--- src/rtl/ult_minmax_tracker.sv ---
// Frame-based unsigned min/max/count tracker with a valid/ready handshake on both sides.
// Define ULT_MINMAX_INDEX_EN to add first-occurrence beat indices of min and max.
module ult_minmax_tracker #(
  parameter int WIDTH     = 3,
  parameter int CNT_WIDTH = 8
) (
  input  logic                 CLK,
  input  logic                 ASYNCRESETN,
  input  logic                 I_valid,
  output logic                 I_ready,
  input  logic [WIDTH-1:0]     I_data,
  input  logic                 I_last,
  output logic                 O_valid,
  input  logic                 O_ready,
  output logic [WIDTH-1:0]     O_min,
  output logic [WIDTH-1:0]     O_max,
  output logic [CNT_WIDTH-1:0] O_count,
`ifdef ULT_MINMAX_INDEX_EN
  output logic [CNT_WIDTH-1:0] O_min_idx,
  output logic [CNT_WIDTH-1:0] O_max_idx,
`endif
  output logic                 O_sat
);

  localparam logic [0:0] ACCUM = 1'b0;
  localparam logic [0:0] HOLD  = 1'b1;
  localparam logic [CNT_WIDTH-1:0] CNT_MAX = '1;
  localparam logic [CNT_WIDTH-1:0] CNT_ONE = CNT_WIDTH'(1);

  logic [0:0]           state_q, state_d;
  logic [WIDTH-1:0]     min_q, min_d, max_q, max_d;
  logic [WIDTH-1:0]     omin_q, omin_d, omax_q, omax_d;
  logic [CNT_WIDTH-1:0] cnt_q, cnt_d, ocnt_q, ocnt_d;
  logic                 sat_q, sat_d, osat_q, osat_d;
  logic                 accept, first_beat, new_min, new_max;

  // The count is zero only before the first beat of a frame, since it saturates rather than wraps.
  assign accept     = I_valid && (state_q == ACCUM);
  assign first_beat = (cnt_q == '0);
  assign new_min    = first_beat || (I_data < min_q);
  assign new_max    = first_beat || (max_q < I_data);

`ifdef ULT_MINMAX_INDEX_EN
  logic [CNT_WIDTH-1:0] mnidx_q, mnidx_d, mxidx_q, mxidx_d;
  logic [CNT_WIDTH-1:0] omnidx_q, omnidx_d, omxidx_q, omxidx_d;
`endif

  always_comb begin
    state_d = state_q;
    min_d   = min_q;
    max_d   = max_q;
    cnt_d   = cnt_q;
    sat_d   = sat_q;
    omin_d  = omin_q;
    omax_d  = omax_q;
    ocnt_d  = ocnt_q;
    osat_d  = osat_q;
`ifdef ULT_MINMAX_INDEX_EN
    mnidx_d  = mnidx_q;
    mxidx_d  = mxidx_q;
    omnidx_d = omnidx_q;
    omxidx_d = omxidx_q;
`endif
    if (state_q == ACCUM) begin
      if (accept) begin
        if (new_min) min_d = I_data;
        if (new_max) max_d = I_data;
`ifdef ULT_MINMAX_INDEX_EN
        // The pre-increment count is this beat's zero-based index, saturating with the count.
        if (new_min) mnidx_d = cnt_q;
        if (new_max) mxidx_d = cnt_q;
`endif
        cnt_d = (cnt_q == CNT_MAX) ? cnt_q : cnt_q + CNT_ONE;
        sat_d = sat_q | (cnt_d == CNT_MAX);
        if (I_last) begin
          state_d = HOLD;
          omin_d  = min_d;
          omax_d  = max_d;
          ocnt_d  = cnt_d;
          osat_d  = sat_d;
`ifdef ULT_MINMAX_INDEX_EN
          omnidx_d = mnidx_d;
          omxidx_d = mxidx_d;
`endif
        end
      end
    end else if (O_ready) begin
      state_d = ACCUM;
      min_d   = '0;
      max_d   = '0;
      cnt_d   = '0;
      sat_d   = 1'b0;
`ifdef ULT_MINMAX_INDEX_EN
      mnidx_d = '0;
      mxidx_d = '0;
`endif
    end
  end

  always_ff @(posedge CLK or negedge ASYNCRESETN) begin
    if (!ASYNCRESETN) begin
      state_q <= ACCUM;
      min_q   <= '0;
      max_q   <= '0;
      cnt_q   <= '0;
      sat_q   <= 1'b0;
      omin_q  <= '0;
      omax_q  <= '0;
      ocnt_q  <= '0;
      osat_q  <= 1'b0;
`ifdef ULT_MINMAX_INDEX_EN
      mnidx_q  <= '0;
      mxidx_q  <= '0;
      omnidx_q <= '0;
      omxidx_q <= '0;
`endif
    end else begin
      state_q <= state_d;
      min_q   <= min_d;
      max_q   <= max_d;
      cnt_q   <= cnt_d;
      sat_q   <= sat_d;
      omin_q  <= omin_d;
      omax_q  <= omax_d;
      ocnt_q  <= ocnt_d;
      osat_q  <= osat_d;
`ifdef ULT_MINMAX_INDEX_EN
      mnidx_q  <= mnidx_d;
      mxidx_q  <= mxidx_d;
      omnidx_q <= omnidx_d;
      omxidx_q <= omxidx_d;
`endif
    end
  end

  assign I_ready = (state_q == ACCUM);
  assign O_valid = (state_q == HOLD);
  assign O_min   = omin_q;
  assign O_max   = omax_q;
  assign O_count = ocnt_q;
  assign O_sat   = osat_q;
`ifdef ULT_MINMAX_INDEX_EN
  assign O_min_idx = omnidx_q;
  assign O_max_idx = omxidx_q;
`endif

endmodule

--- config.mk ---
export PLATFORM = ihp-sg13g2
export DESIGN_NAME = ult_minmax_tracker
export DESIGN_NICKNAME = d
export VERILOG_FILES = /design/src/rtl/ult_minmax_tracker.sv
export SDC_FILE = /design/constraint.sdc
export NUM_CORES = 1
export LEC_CHECK = 0
export CAP_MARGIN = 10
export CELL_PAD_IN_SITES_DETAIL_PLACEMENT = 1
export CELL_PAD_IN_SITES_GLOBAL_PLACEMENT = 2
export CORE_MARGIN = 30
export CORE_UTILIZATION = 40
export CTS_CLUSTER_SIZE = 6
export DETAILED_ROUTE_END_ITERATION = 10
export DONT_BUFFER_PORTS = 1
export GPL_TIMING_DRIVEN = 0
export PLACE_DENSITY_LB_ADDON = 0.1
export SKIP_LAST_GASP = 1
export SYNTH_ARGS = -nofsm -noshare
export SYNTH_HDL_FRONTEND = slang
export SYNTH_SLANG_ARGS = --single-unit
--- constraint.sdc ---
create_clock -name CLK -period 1.2 [get_ports CLK]
set_input_delay 0.12 -clock CLK [delete_from_list [all_inputs] [get_ports CLK]]
set_output_delay 0.12 -clock CLK [all_outputs]
set_load 0.01 [all_outputs]
--- ihp-sg13g2_excerpts/config.mk ---
# Some lines of ihp-sg13g2/config.mk
# The design's config.mk overrides what is set with ?=.
export DONT_USE_CELLS += \
sg13g2_lgcp_1 \
sg13g2_sighold \
sg13g2_slgcp_1 \
sg13g2_dfrbp_2
export MIN_ROUTING_LAYER    ?= Metal2
export MAX_ROUTING_LAYER    ?= Metal5
--- ihp-sg13g2_excerpts/tech.lef ---
# Some lines of ihp-sg13g2/lef/sg13g2_tech.lef
LAYER Metal1
  TYPE ROUTING ;
  DIRECTION HORIZONTAL ;
  PITCH 0.42 ;
  WIDTH 0.16 ;
END Metal1
LAYER Metal2
  TYPE ROUTING ;
  DIRECTION VERTICAL ;
  PITCH 0.48 ;
  WIDTH 0.20 ;
END Metal2
LAYER Metal3
  TYPE ROUTING ;
  DIRECTION HORIZONTAL ;
  PITCH 0.42 ;
  WIDTH 0.20 ;
END Metal3
LAYER Metal4
  TYPE ROUTING ;
  DIRECTION VERTICAL ;
  PITCH 0.48 ;
  WIDTH 0.20 ;
END Metal4
LAYER Metal5
  TYPE ROUTING ;
  DIRECTION HORIZONTAL ;
  PITCH 0.42 ;
  WIDTH 0.20 ;
END Metal5
# Some lines of ihp-sg13g2/lef/sg13g2_stdcell.lef
SITE CoreSite
  CLASS CORE ;
  SIZE 0.48 BY 3.78 ;
END CoreSite
--- ihp-sg13g2_excerpts/setRC.tcl ---
# Some lines of ihp-sg13g2/setRC.tcl
# Resistance in kohm and capacitance in pF, per um of wire. Final timing uses extracted values instead.
set_layer_rc -layer Metal2 -resistance 2.53519E-03 -capacitance 1.69121E-04
set_layer_rc -layer Metal3 -resistance 1.54329E-03 -capacitance 1.82832E-04
set_layer_rc -layer Metal4 -resistance 6.31424E-04 -capacitance 1.66454E-04
set_layer_rc -layer Metal5 -resistance 6.84051E-04 -capacitance 8.57431E-05
set_wire_rc -signal -resistance 2.07259E-03 -capacitance 1.73072E-04
set_wire_rc -clock -resistance 2.48603E-03 -capacitance 1.44812E-04
--- ihp-sg13g2_excerpts/cells.lib ---
/* Excerpt of the cell library that the flow read, with its values unchanged. Cells: for some kinds
   of gate, the type with the most total area after synthesis. Some cells of the worst setup path
   after layout are included. Delay tables are given for some arcs of that path, cut to the rows and
   columns near its slews and loads. The other tables are samples, cut to their first index points.
   Everything else is left out. */
/* ihp-sg13g2/lib/sg13g2_stdcell_typ_1p20V_25C.lib */
library (sg13g2_stdcell_typ_1p20V_25C) {
  delay_model : table_lookup;
  capacitive_load_unit (1,pf);
  leakage_power_unit : "1pW";
  time_unit : "1ns";
  voltage_unit : "1V";
  nom_temperature : 25;
  nom_voltage : 1.2;
  operating_conditions (sg13g2_stdcell_typ_1p20V_25C) {
    process : 1;
    temperature : 25;
    voltage : 1.2;
  }
  power_lut_template (POWER_7x7ds1) {
    variable_1 : input_transition_time;
    variable_2 : total_output_net_capacitance;
  }
  lu_table_template (TIMING_DELAY_7x7ds1) {
    variable_1 : input_net_transition;
    variable_2 : total_output_net_capacitance;
  }
  power_lut_template (passive_POWER_7x1ds1) {
    variable_1 : input_transition_time;
  }
  cell (sg13g2_a21oi_1) {
    area : 9.072;
    cell_leakage_power : 114.477;
    pin (Y) {
      direction : "output";
      function : "!((A1*A2)+B1)";
      timing () {
        related_pin : "A2";
        timing_sense : negative_unate;
        timing_type : combinational;
        cell_fall (TIMING_DELAY_7x7ds1) {
          index_1 ("0.0966, 0.174, 0.3294");
          index_2 ("0.001, 0.0234");
          values ( \
            "0.0725252, 0.175583", \
            "0.0914559, 0.207923", \
            "0.117786, 0.261257" \
          );
        }
      }
      internal_power () {
        related_pin : "B1";
        rise_power (POWER_7x7ds1) {
          index_1 ("0.0186, 0.0966, 0.174");
          index_2 ("0.001, 0.0234, 0.039");
          values ( \
            "0.00220478, 0.00264468, 0.0026041", \
            "0.00214634, 0.00240001, 0.00244723", \
            "0.00229774, 0.00232475, 0.00238325" \
          );
        }
      }
    }
    pin (A1) {
      direction : "input";
      capacitance : 0.00301392;
      rise_capacitance : 0.00298592;
      fall_capacitance : 0.00304192;
    }
    pin (A2) {
      direction : "input";
      capacitance : 0.00304949;
      rise_capacitance : 0.00309582;
      fall_capacitance : 0.00300316;
    }
    pin (B1) {
      direction : "input";
      capacitance : 0.00287829;
      rise_capacitance : 0.0029488;
      fall_capacitance : 0.00280779;
    }
  }
  cell (sg13g2_buf_1) {
    area : 7.2576;
    pin (X) {
      direction : "output";
      function : "A";
      timing () {
        related_pin : "A";
        timing_sense : positive_unate;
        timing_type : combinational;
        cell_fall (TIMING_DELAY_7x7ds1) {
          index_1 ("0.0186, 0.0966, 0.174");
          index_2 ("0.001, 0.0234");
          values ( \
            "0.0526983, 0.107891", \
            "0.0854813, 0.142136", \
            "0.105421, 0.163464" \
          );
        }
      }
    }
    pin (A) {
      direction : "input";
      capacitance : 0.00226339;
      rise_capacitance : 0.00229273;
      fall_capacitance : 0.00223405;
    }
  }
  cell (sg13g2_buf_2) {
    area : 9.072;
    pin (X) {
      direction : "output";
      function : "A";
      timing () {
        related_pin : "A";
        timing_sense : positive_unate;
        timing_type : combinational;
        cell_fall (TIMING_DELAY_7x7ds1) {
          index_1 ("0.0186, 0.0966, 0.174");
          index_2 ("0.001, 0.0468, 0.078");
          values ( \
            "0.0610477, 0.122568, 0.157706", \
            "0.0973287, 0.160149, 0.195372", \
            "0.121182, 0.185907, 0.221283" \
          );
        }
      }
    }
    pin (A) {
      direction : "input";
      capacitance : 0.00261926;
      rise_capacitance : 0.002663;
      fall_capacitance : 0.00257552;
    }
  }
  cell (sg13g2_dfrbpq_1) {
    area : 48.9888;
    cell_leakage_power : 510.516;
    pin (Q) {
      direction : "output";
      function : "IQ";
      timing () {
        related_pin : "CLK";
        timing_sense : non_unate;
        timing_type : rising_edge;
        cell_rise (TIMING_DELAY_7x7ds1) {
          index_1 ("0.0186, 0.0966");
          index_2 ("0.001, 0.0234");
          values ( \
            "0.156312, 0.221556", \
            "0.193883, 0.259702" \
          );
        }
      }
    }
    pin (CLK) {
      direction : "input";
      capacitance : 0.00276968;
      rise_capacitance : 0.00296935;
      fall_capacitance : 0.00253673;
      internal_power () {
        rise_power (passive_POWER_7x1ds1) {
          index_1 ("0.0186, 0.0966");
          values ( \
            "0.0110468, 0.0106605" \
          );
        }
      }
    }
    pin (D) {
      direction : "input";
      capacitance : 0.00141962;
      rise_capacitance : 0.00140953;
      fall_capacitance : 0.00142972;
    }
    pin (RESET_B) {
      direction : "input";
      capacitance : 0.00508666;
      rise_capacitance : 0.00509659;
      fall_capacitance : 0.00507838;
    }
    ff (IQ,IQN) {
      clear : "RESET_B'";
      clocked_on : "CLK";
      next_state : "D";
    }
  }
  cell (sg13g2_nand2_1) {
    area : 7.2576;
    cell_leakage_power : 81.2456;
    pin (Y) {
      direction : "output";
      function : "!(A*B)";
    }
    pin (A) {
      direction : "input";
      capacitance : 0.00288593;
      rise_capacitance : 0.00292764;
      fall_capacitance : 0.00284422;
    }
    pin (B) {
      direction : "input";
      capacitance : 0.00297812;
      rise_capacitance : 0.00309603;
      fall_capacitance : 0.0028602;
    }
  }
  cell (sg13g2_nand4_1) {
    area : 10.8864;
    pin (Y) {
      direction : "output";
      function : "!(A*B*C*D)";
      timing () {
        related_pin : "C";
        timing_sense : negative_unate;
        timing_type : combinational;
        cell_fall (TIMING_DELAY_7x7ds1) {
          index_1 ("0.0186, 0.0966");
          index_2 ("0.001, 0.0234");
          values ( \
            "0.0791897, 0.257114", \
            "0.10484, 0.287102" \
          );
        }
      }
    }
    pin (A) {
      direction : "input";
      capacitance : 0.00287103;
      rise_capacitance : 0.00290247;
      fall_capacitance : 0.00283958;
    }
    pin (B) {
      direction : "input";
      capacitance : 0.00301034;
      rise_capacitance : 0.00310698;
      fall_capacitance : 0.00291369;
    }
    pin (C) {
      direction : "input";
      capacitance : 0.00302907;
      rise_capacitance : 0.00313842;
      fall_capacitance : 0.00291972;
    }
    pin (D) {
      direction : "input";
      capacitance : 0.00299934;
      rise_capacitance : 0.00312127;
      fall_capacitance : 0.00287742;
    }
  }
  cell (sg13g2_nor3_2) {
    area : 16.3296;
    pin (Y) {
      direction : "output";
      function : "!(A+B+C)";
      timing () {
        related_pin : "B";
        timing_sense : negative_unate;
        timing_type : combinational;
        cell_rise (TIMING_DELAY_7x7ds1) {
          index_1 ("0.0186, 0.0966");
          index_2 ("0.001, 0.0468, 0.078");
          values ( \
            "0.0646975, 0.269395, 0.406645", \
            "0.0892436, 0.298488, 0.43628" \
          );
        }
      }
    }
    pin (A) {
      direction : "input";
      capacitance : 0.00575969;
      rise_capacitance : 0.00569391;
      fall_capacitance : 0.00582547;
    }
    pin (B) {
      direction : "input";
      capacitance : 0.0057518;
      rise_capacitance : 0.00575015;
      fall_capacitance : 0.00575344;
    }
    pin (C) {
      direction : "input";
      capacitance : 0.00557185;
      rise_capacitance : 0.00574315;
      fall_capacitance : 0.00540054;
    }
  }
  cell (sg13g2_o21ai_1) {
    area : 9.072;
    cell_leakage_power : 126.64;
    pin (Y) {
      direction : "output";
      function : "!((A1+A2)*B1)";
      timing () {
        related_pin : "A2";
        timing_sense : negative_unate;
        timing_type : combinational;
        cell_rise (TIMING_DELAY_7x7ds1) {
          index_1 ("0.0186, 0.0966");
          index_2 ("0.001, 0.0234");
          values ( \
            "0.0584838, 0.216364", \
            "0.0878974, 0.251992" \
          );
        }
      }
    }
    pin (A1) {
      direction : "input";
      capacitance : 0.00337155;
      rise_capacitance : 0.00346418;
      fall_capacitance : 0.00327892;
    }
    pin (A2) {
      direction : "input";
      capacitance : 0.0033406;
      rise_capacitance : 0.00352754;
      fall_capacitance : 0.00315366;
    }
    pin (B1) {
      direction : "input";
      capacitance : 0.00320963;
      rise_capacitance : 0.00329962;
      fall_capacitance : 0.00311964;
    }
  }
}
# Yosys cells after proc, flatten, opt, wreduce, memory -nomap -nowiden
# Cells that the tools add are included.
classes:
  bitwise: 2
  order_cmp: 2
  addsub: 1
  eq_ne: 3
  n_mux: 18
  n_reduce_logical: 7
op_table:
  columns: ["operator", "n"]
  rows:
  - ["$mux 8", 4]
  - ["$mux 3", 7]
  - ["$eq 8x8->1 const B", 2]
  - ["$add 8x1->8 const B", 1]
  - ["$logic_not 8->1", 1]
  - ["$mux 1", 7]
  - ["$lt 3x3->1", 2]
  - ["$reduce_and 3->1", 1]
  - ["$logic_or 1x1->1", 2]
  - ["$ne 2x2->1 const B", 1]
  - ["$reduce_and 2->1", 1]
  - ["$reduce_bool 2->1", 1]
  - ["$logic_and 1x1->1", 1]
  - ["$not 1->1", 1]
  - ["$or 1x1->1", 1]
totals:
  out_inout_bits: 17
  register_bits: 31
  word_cells: 42

# Longest topological paths before layout
logic_depth:
  depth_word: 6
  mapped_depth: 6
  depth_no_buf: 5

# Worst setup path before layout
# No wires, ideal clock.
synth_timing:
  path_type: "register -> register"
  startpoint: "reg cnt_q[0]"
  endpoint: "reg omax_q[1] (netlist: O_max[1])"
  path_stages_with_launch: 6
  setup_ns: 0.122
  synth_period_minus_slack_ns: 1.067
  required_ns: 1.078
  n_path_buf: 0
  setup_slack_ns: 0.133
  arrival_ns: 0.945
  path_cell_list: "dfrbpq_1 > nor4_1 > a22oi_1 > o21ai_1 > mux2_1 > mux2_1"
synth_via:
  elab_chain_cells: 3
synth_rtl:
  columns: ["item", "line", "text"]
  rows:
  - ["from (decl)", "33", "logic [CNT_WIDTH-1:0] cnt_q, cnt_d, ocnt_q, ocnt_d;"]
  - ["from (signal assigned)", "121", "cnt_q <= cnt_d;"]
  - ["$logic_not 8->1", "39", "assign first_beat = (cnt_q == '0);"]
  - ["$logic_or 1x1->1", "41", "assign new_max = first_beat || (max_q < I_data);"]
  - ["$mux 3", "67", "if (new_max) max_d = I_data;"]
  - ["to (signal assigned)", "124", "omax_q <= omax_d;"]
  - ["to (decl)", "32", "logic [WIDTH-1:0] omin_q, omin_d, omax_q, omax_d;"]
# No other way between the ends.
# A chain may end at the register's enable or synchronous reset.

# Final worst setup path
layout_timing:
  startpoint: "reg cnt_q[2]"
  endpoint: "reg sat_q"
layout_via:
  elab_chain_cells: 6
layout_rtl:
  columns: ["item", "line", "text"]
  rows:
  - ["$add 8x1->8 or $eq 8x8->1 (tied branches)", "73", "cnt_d = (cnt_q == CNT_MAX) ? cnt_q : cnt_q + CNT_ONE;"]
  - ["$mux 8 *", "73", null]
  - ["$eq 8x8->1 *", "74", "sat_d = sat_q | (cnt_d == CNT_MAX);"]
  - ["$or 1x1->1 *", "74", null]
  - ["$mux 1 *", "65", "if (accept) begin"]
  - ["$mux 1 *", "64", "if (state_q == ACCUM) begin"]
  - ["to (signal assigned)", "122", "sat_q <= sat_d;"]
  - ["to (decl)", "34", "logic sat_q, sat_d, osat_q, osat_d;"]
# Every way passes the cells marked *; elsewhere a longest branch is shown, timed or not. The select of a mux whose other input is x is not followed.

# Cells and area after synthesis, for the excerpt's cell types
synth_cell_usage:
  columns: ["cell", "n", "total_area_um2"]
  rows:
  - ["dfrbpq_1", 31, 1518.7]
  - ["a21oi_1", 21, 190.5]
  - ["o21ai_1", 19, 172.4]
  - ["nand2_1", 21, 152.4]
  - ["nor3_2", 2, 32.7]
  - ["buf_1", 4, 29.0]
  - ["nand4_1", 2, 21.8]
  - ["buf_2", 2, 18.1]
  - ["other types (14)", 82, 801.8]
  - ["all cells", 184, 2937.4]

# Slew, load and delay along the final worst setup path
# Extracted parasitics: loads include the wires, and delays are computed at the effective capacitance, not at the whole load.
layout_path_start:
  path_type: "register -> register"
  launch_clk_at_ns: 0.2260
layout_path_arcs:
  columns: ["cell", "arc", "edges", "wire_delay_in_ns", "input_transition_ns", "load_pF", "cell_delay_ns"]
  rows:
  - ["dfrbpq_1", "CLK to Q", "rise to rise", 0.0000, 0.0402, 0.0144, 0.2056]
  - ["buf_8", "A to X", "rise to rise", 0.0001, 0.0668, 0.0405, 0.0947]
  - ["nand4_1", "C to Y", "rise to fall", 0.0004, 0.0342, 0.0104, 0.1591]
  - ["buf_2", "A to X", "fall to fall", 0.0001, 0.1578, 0.0162, 0.1374]
  - ["buf_1", "A to X", "fall to fall", 0.0001, 0.0408, 0.0101, 0.0845]
  - ["nor3_2", "B to Y", "fall to rise", 0.0001, 0.0403, 0.0157, 0.1374]
  - ["a21oi_1", "A2 to Y", "rise to fall", 0.0003, 0.1444, 0.0040, 0.0990]
  - ["o21ai_1", "A2 to Y", "fall to rise", 0.0000, 0.0567, 0.0043, 0.0968]
layout_capture:
  arrival_ns: 1.2420
  required_ns: 1.2936
  setup_slack_ns: 0.0516

==> qor.yml <==
maxCapViolCount: 0
clk_path_buf_depth: 2
finalCriticalPeriod_ps: 1150
tightest_slew_ps: 599
fillers: 494
cts_buffers: 9
rsz0062_at_grt: "true"
hold_viol: 0
initialDrtViolationCount: 105
yosysSeqAreaShare: 0.517
drtAntennaViolNets: 0
leakagePower_nw: 231
die_x_um: 146
fin_tns_setup_ps: 0
place.gp.congestion: 0.494
drc: 0
avgSynthCellArea_sq_um: 16.0
synthCells: 184
metal4_usage: 0
crit_required_ps: 1290
viasPerCell: 6.62
maxClockFrequency_mhz: 871
hp-class: "in -> reg"
hold_ws_ps: 29.0
drive_gt1_frac: 0.144
cp_data_arrival_time_ps: 1240
gr-usage-metal2: 0.104
place_hpwl_um: 4790
cts_tree: "built"
layout_common_cells: "30 x dfrbpq_1, 21 x a21oi_1, 19 x nand2_1, 19 x o21ai_1, 14 x inv_1"
violations: "fanout limit"
top_usage_layer: "Metal2"
diodes: 0
final_common_cell: "dfrbpq_1"
cts_sinks: 31
grt_pass1_wl_um: 10300
netlist-cell-type-count: 22
min_period_over_period: 0.957
fin_skew_ps: 6.98
antenna_found_initial: 0
routedWlPerCell_um: 31.4
die_h_um: 146
core_region_area_sq_um: 7110
ir_worst_vdd_mv: 8.86
ys_warn_count: 1
io_pins: 25
track_usage: 0.0445
slew_headroom: 0.761
start_util: 0.413
fin_nets: 224
ys.flop_type: "dfrbpq_1"
finalNonFillerCells: 215
clk_latency_ps: 230
placed_cells: 190
cts_htree_levels: 3
dr.pass1.iters: 4
synth_seq_cells: 31
grt_pass1_vias: 1495
p_per_area_nw_per_um2: 948
start_kind: "flip-flop"
grtUsagemetal3: 0.0765
taps: 0
dieArea_sq_um: 21200
final-setup-viol-count: 0
path_max_fanout: 8
drv_fanout: 2
synth_nets: 192
worstSetupPathType: "reg -> reg"
grt_max_degree: 32
status: "finished with violations"
cts_root_buf: "buf_4"
grt_overflow: 0
clk_pin_slew_ps: 40
via_count: 1424
netlist_area_sq_um: 2940
area.growth.synth_to_final_pct: 13.8
endpoint_kind: "flip-flop"
drv_slew: 0
portBuffers: 0
rows: 22
drt-total-wl_um: 6760
-- stage by stage --
| step | setup slack, ps | area [sq um] | total power [mW] | utilization |
|---|---|---|---|---|
| after global placement | -87.3 | 2940 | 2.52 | 0.413 |
| after detailed placement | -403 | 2980 | 2.57 | 0.420 |
| final | 51.6 | 3340 | 3.17 | 0.470 |
| after floorplan | 133 | 2940 | 2.37 | - |
| after CTS | 4.78 | 3190 | 3.13 | 0.449 |
| after global routing | -31.5 | 3340 | 3.35 | 0.470 |
-- synth_stat cells, types with 3 or more instances --
master,instances,share of area
and2_1,4,0.012
nor2_1,9,0.022
a221oi_1,5,0.025
mux2_1,8,0.049
inv_1,13,0.024
nor3_1,7,0.022
o21ai_1,19,0.059
nor2b_1,10,0.031
buf_1,4,0.0099
a21oi_1,21,0.065
a22oi_1,4,0.015
nand3_1,3,0.0093
dfrbpq_1,31,0.52
nand2_1,21,0.052
or2_1,4,0.012
nand2b_1,10,0.031
-- report_power, final --
group | internal [mW] | switching [mW]
combinational | 0.300 | 0.371
clock | 0.276 | 0.253
sequential | 1.78 | 0.189
-- path summary, 6_finish.rpt --
| kind | start | end | slack, ps | cells past startpoint |
|---|---|---|---|---|
| max reg2reg | cnt_q[2]$_DFFE_PN0P_ | sat_q$_DFFE_PN0P_ | 50 | 7 |
| min reg2reg | max_q[0]$_DFFE_PN0P_ | max_q[0]$_DFFE_PN0P_ | 320 | 2 |
| min | I_data[0] | O_min[0]$_DFFE_PN0P_ | 30 | 2 |
| min in group asynchronous | ASYNCRESETN | O_valid$_DFF_PN0_ | 650 | 1 |
| max | cnt_q[2]$_DFFE_PN0P_ | sat_q$_DFFE_PN0P_ | 50 | 7 |
| max in group asynchronous | ASYNCRESETN | O_min[1]$_DFFE_PN0P_ | 250 | 1 |
-- registers in the layout (all words and copies together), names as in the netlist --
| name | cells |
|---|---|
| O_valid | 1 |
| cnt_q | 8 |
| O_sat | 1 |
| max_q | 3 |
| O_max | 3 |
| min_q | 3 |
| O_count | 8 |
| O_min | 3 |
| sat_q | 1 |
-- kinds of logic (layout without fill, tap and decap cells) --
logic type / Yosys count / count (layout) / synth area share
buffers and inverters: 19 / 50 / 0.0402
multiplexers: 8 / 8 / 0.0494
AO/OA/AOI/OAI: 51 / 51 / 0.172
AND/OR/NAND/NOR: 75 / 75 / 0.222
flip-flops: 31 / 31 / 0.517
-- area by class of cell --
class	count	area, sq um	area share
flip-flops and latches	31	1520	0.455
multi-input cells	134	1350	0.404
repair buffers	21	216	0.0646
clock buffers	9	131	0.0391
inverters	13	70.8	0.0212
plain buffers	6	47.2	0.0141
clock inverters	1	5.44	0.00163
-- metal layers --
layer   routed length [um]  up-vias
Metal1                   -      724
Metal2                3400      688
Metal3                3330       12
Metal4                  27        0
Metal5                   0        -
-- what timing repair did --
action / 4_1_cts / 5_1_grt
setup endpoints to repair: 28 / 21
pin swaps: 1 / 4
hold buffers: 1 / 2
endpoints found under the hold margin: 3 / 10
setup buffers: 2 / 10
resized for setup: 9 / 9
-- worst max-delay path, cell delays in order (launching register included) --
cell      delay [ps]
dfrbpq_1         210
buf_8             90
nand4_1          160
buf_2            140
buf_1             80
nor3_2           140
a21oi_1          100
o21ai_1          100
(Power assumes the default switching activity.)
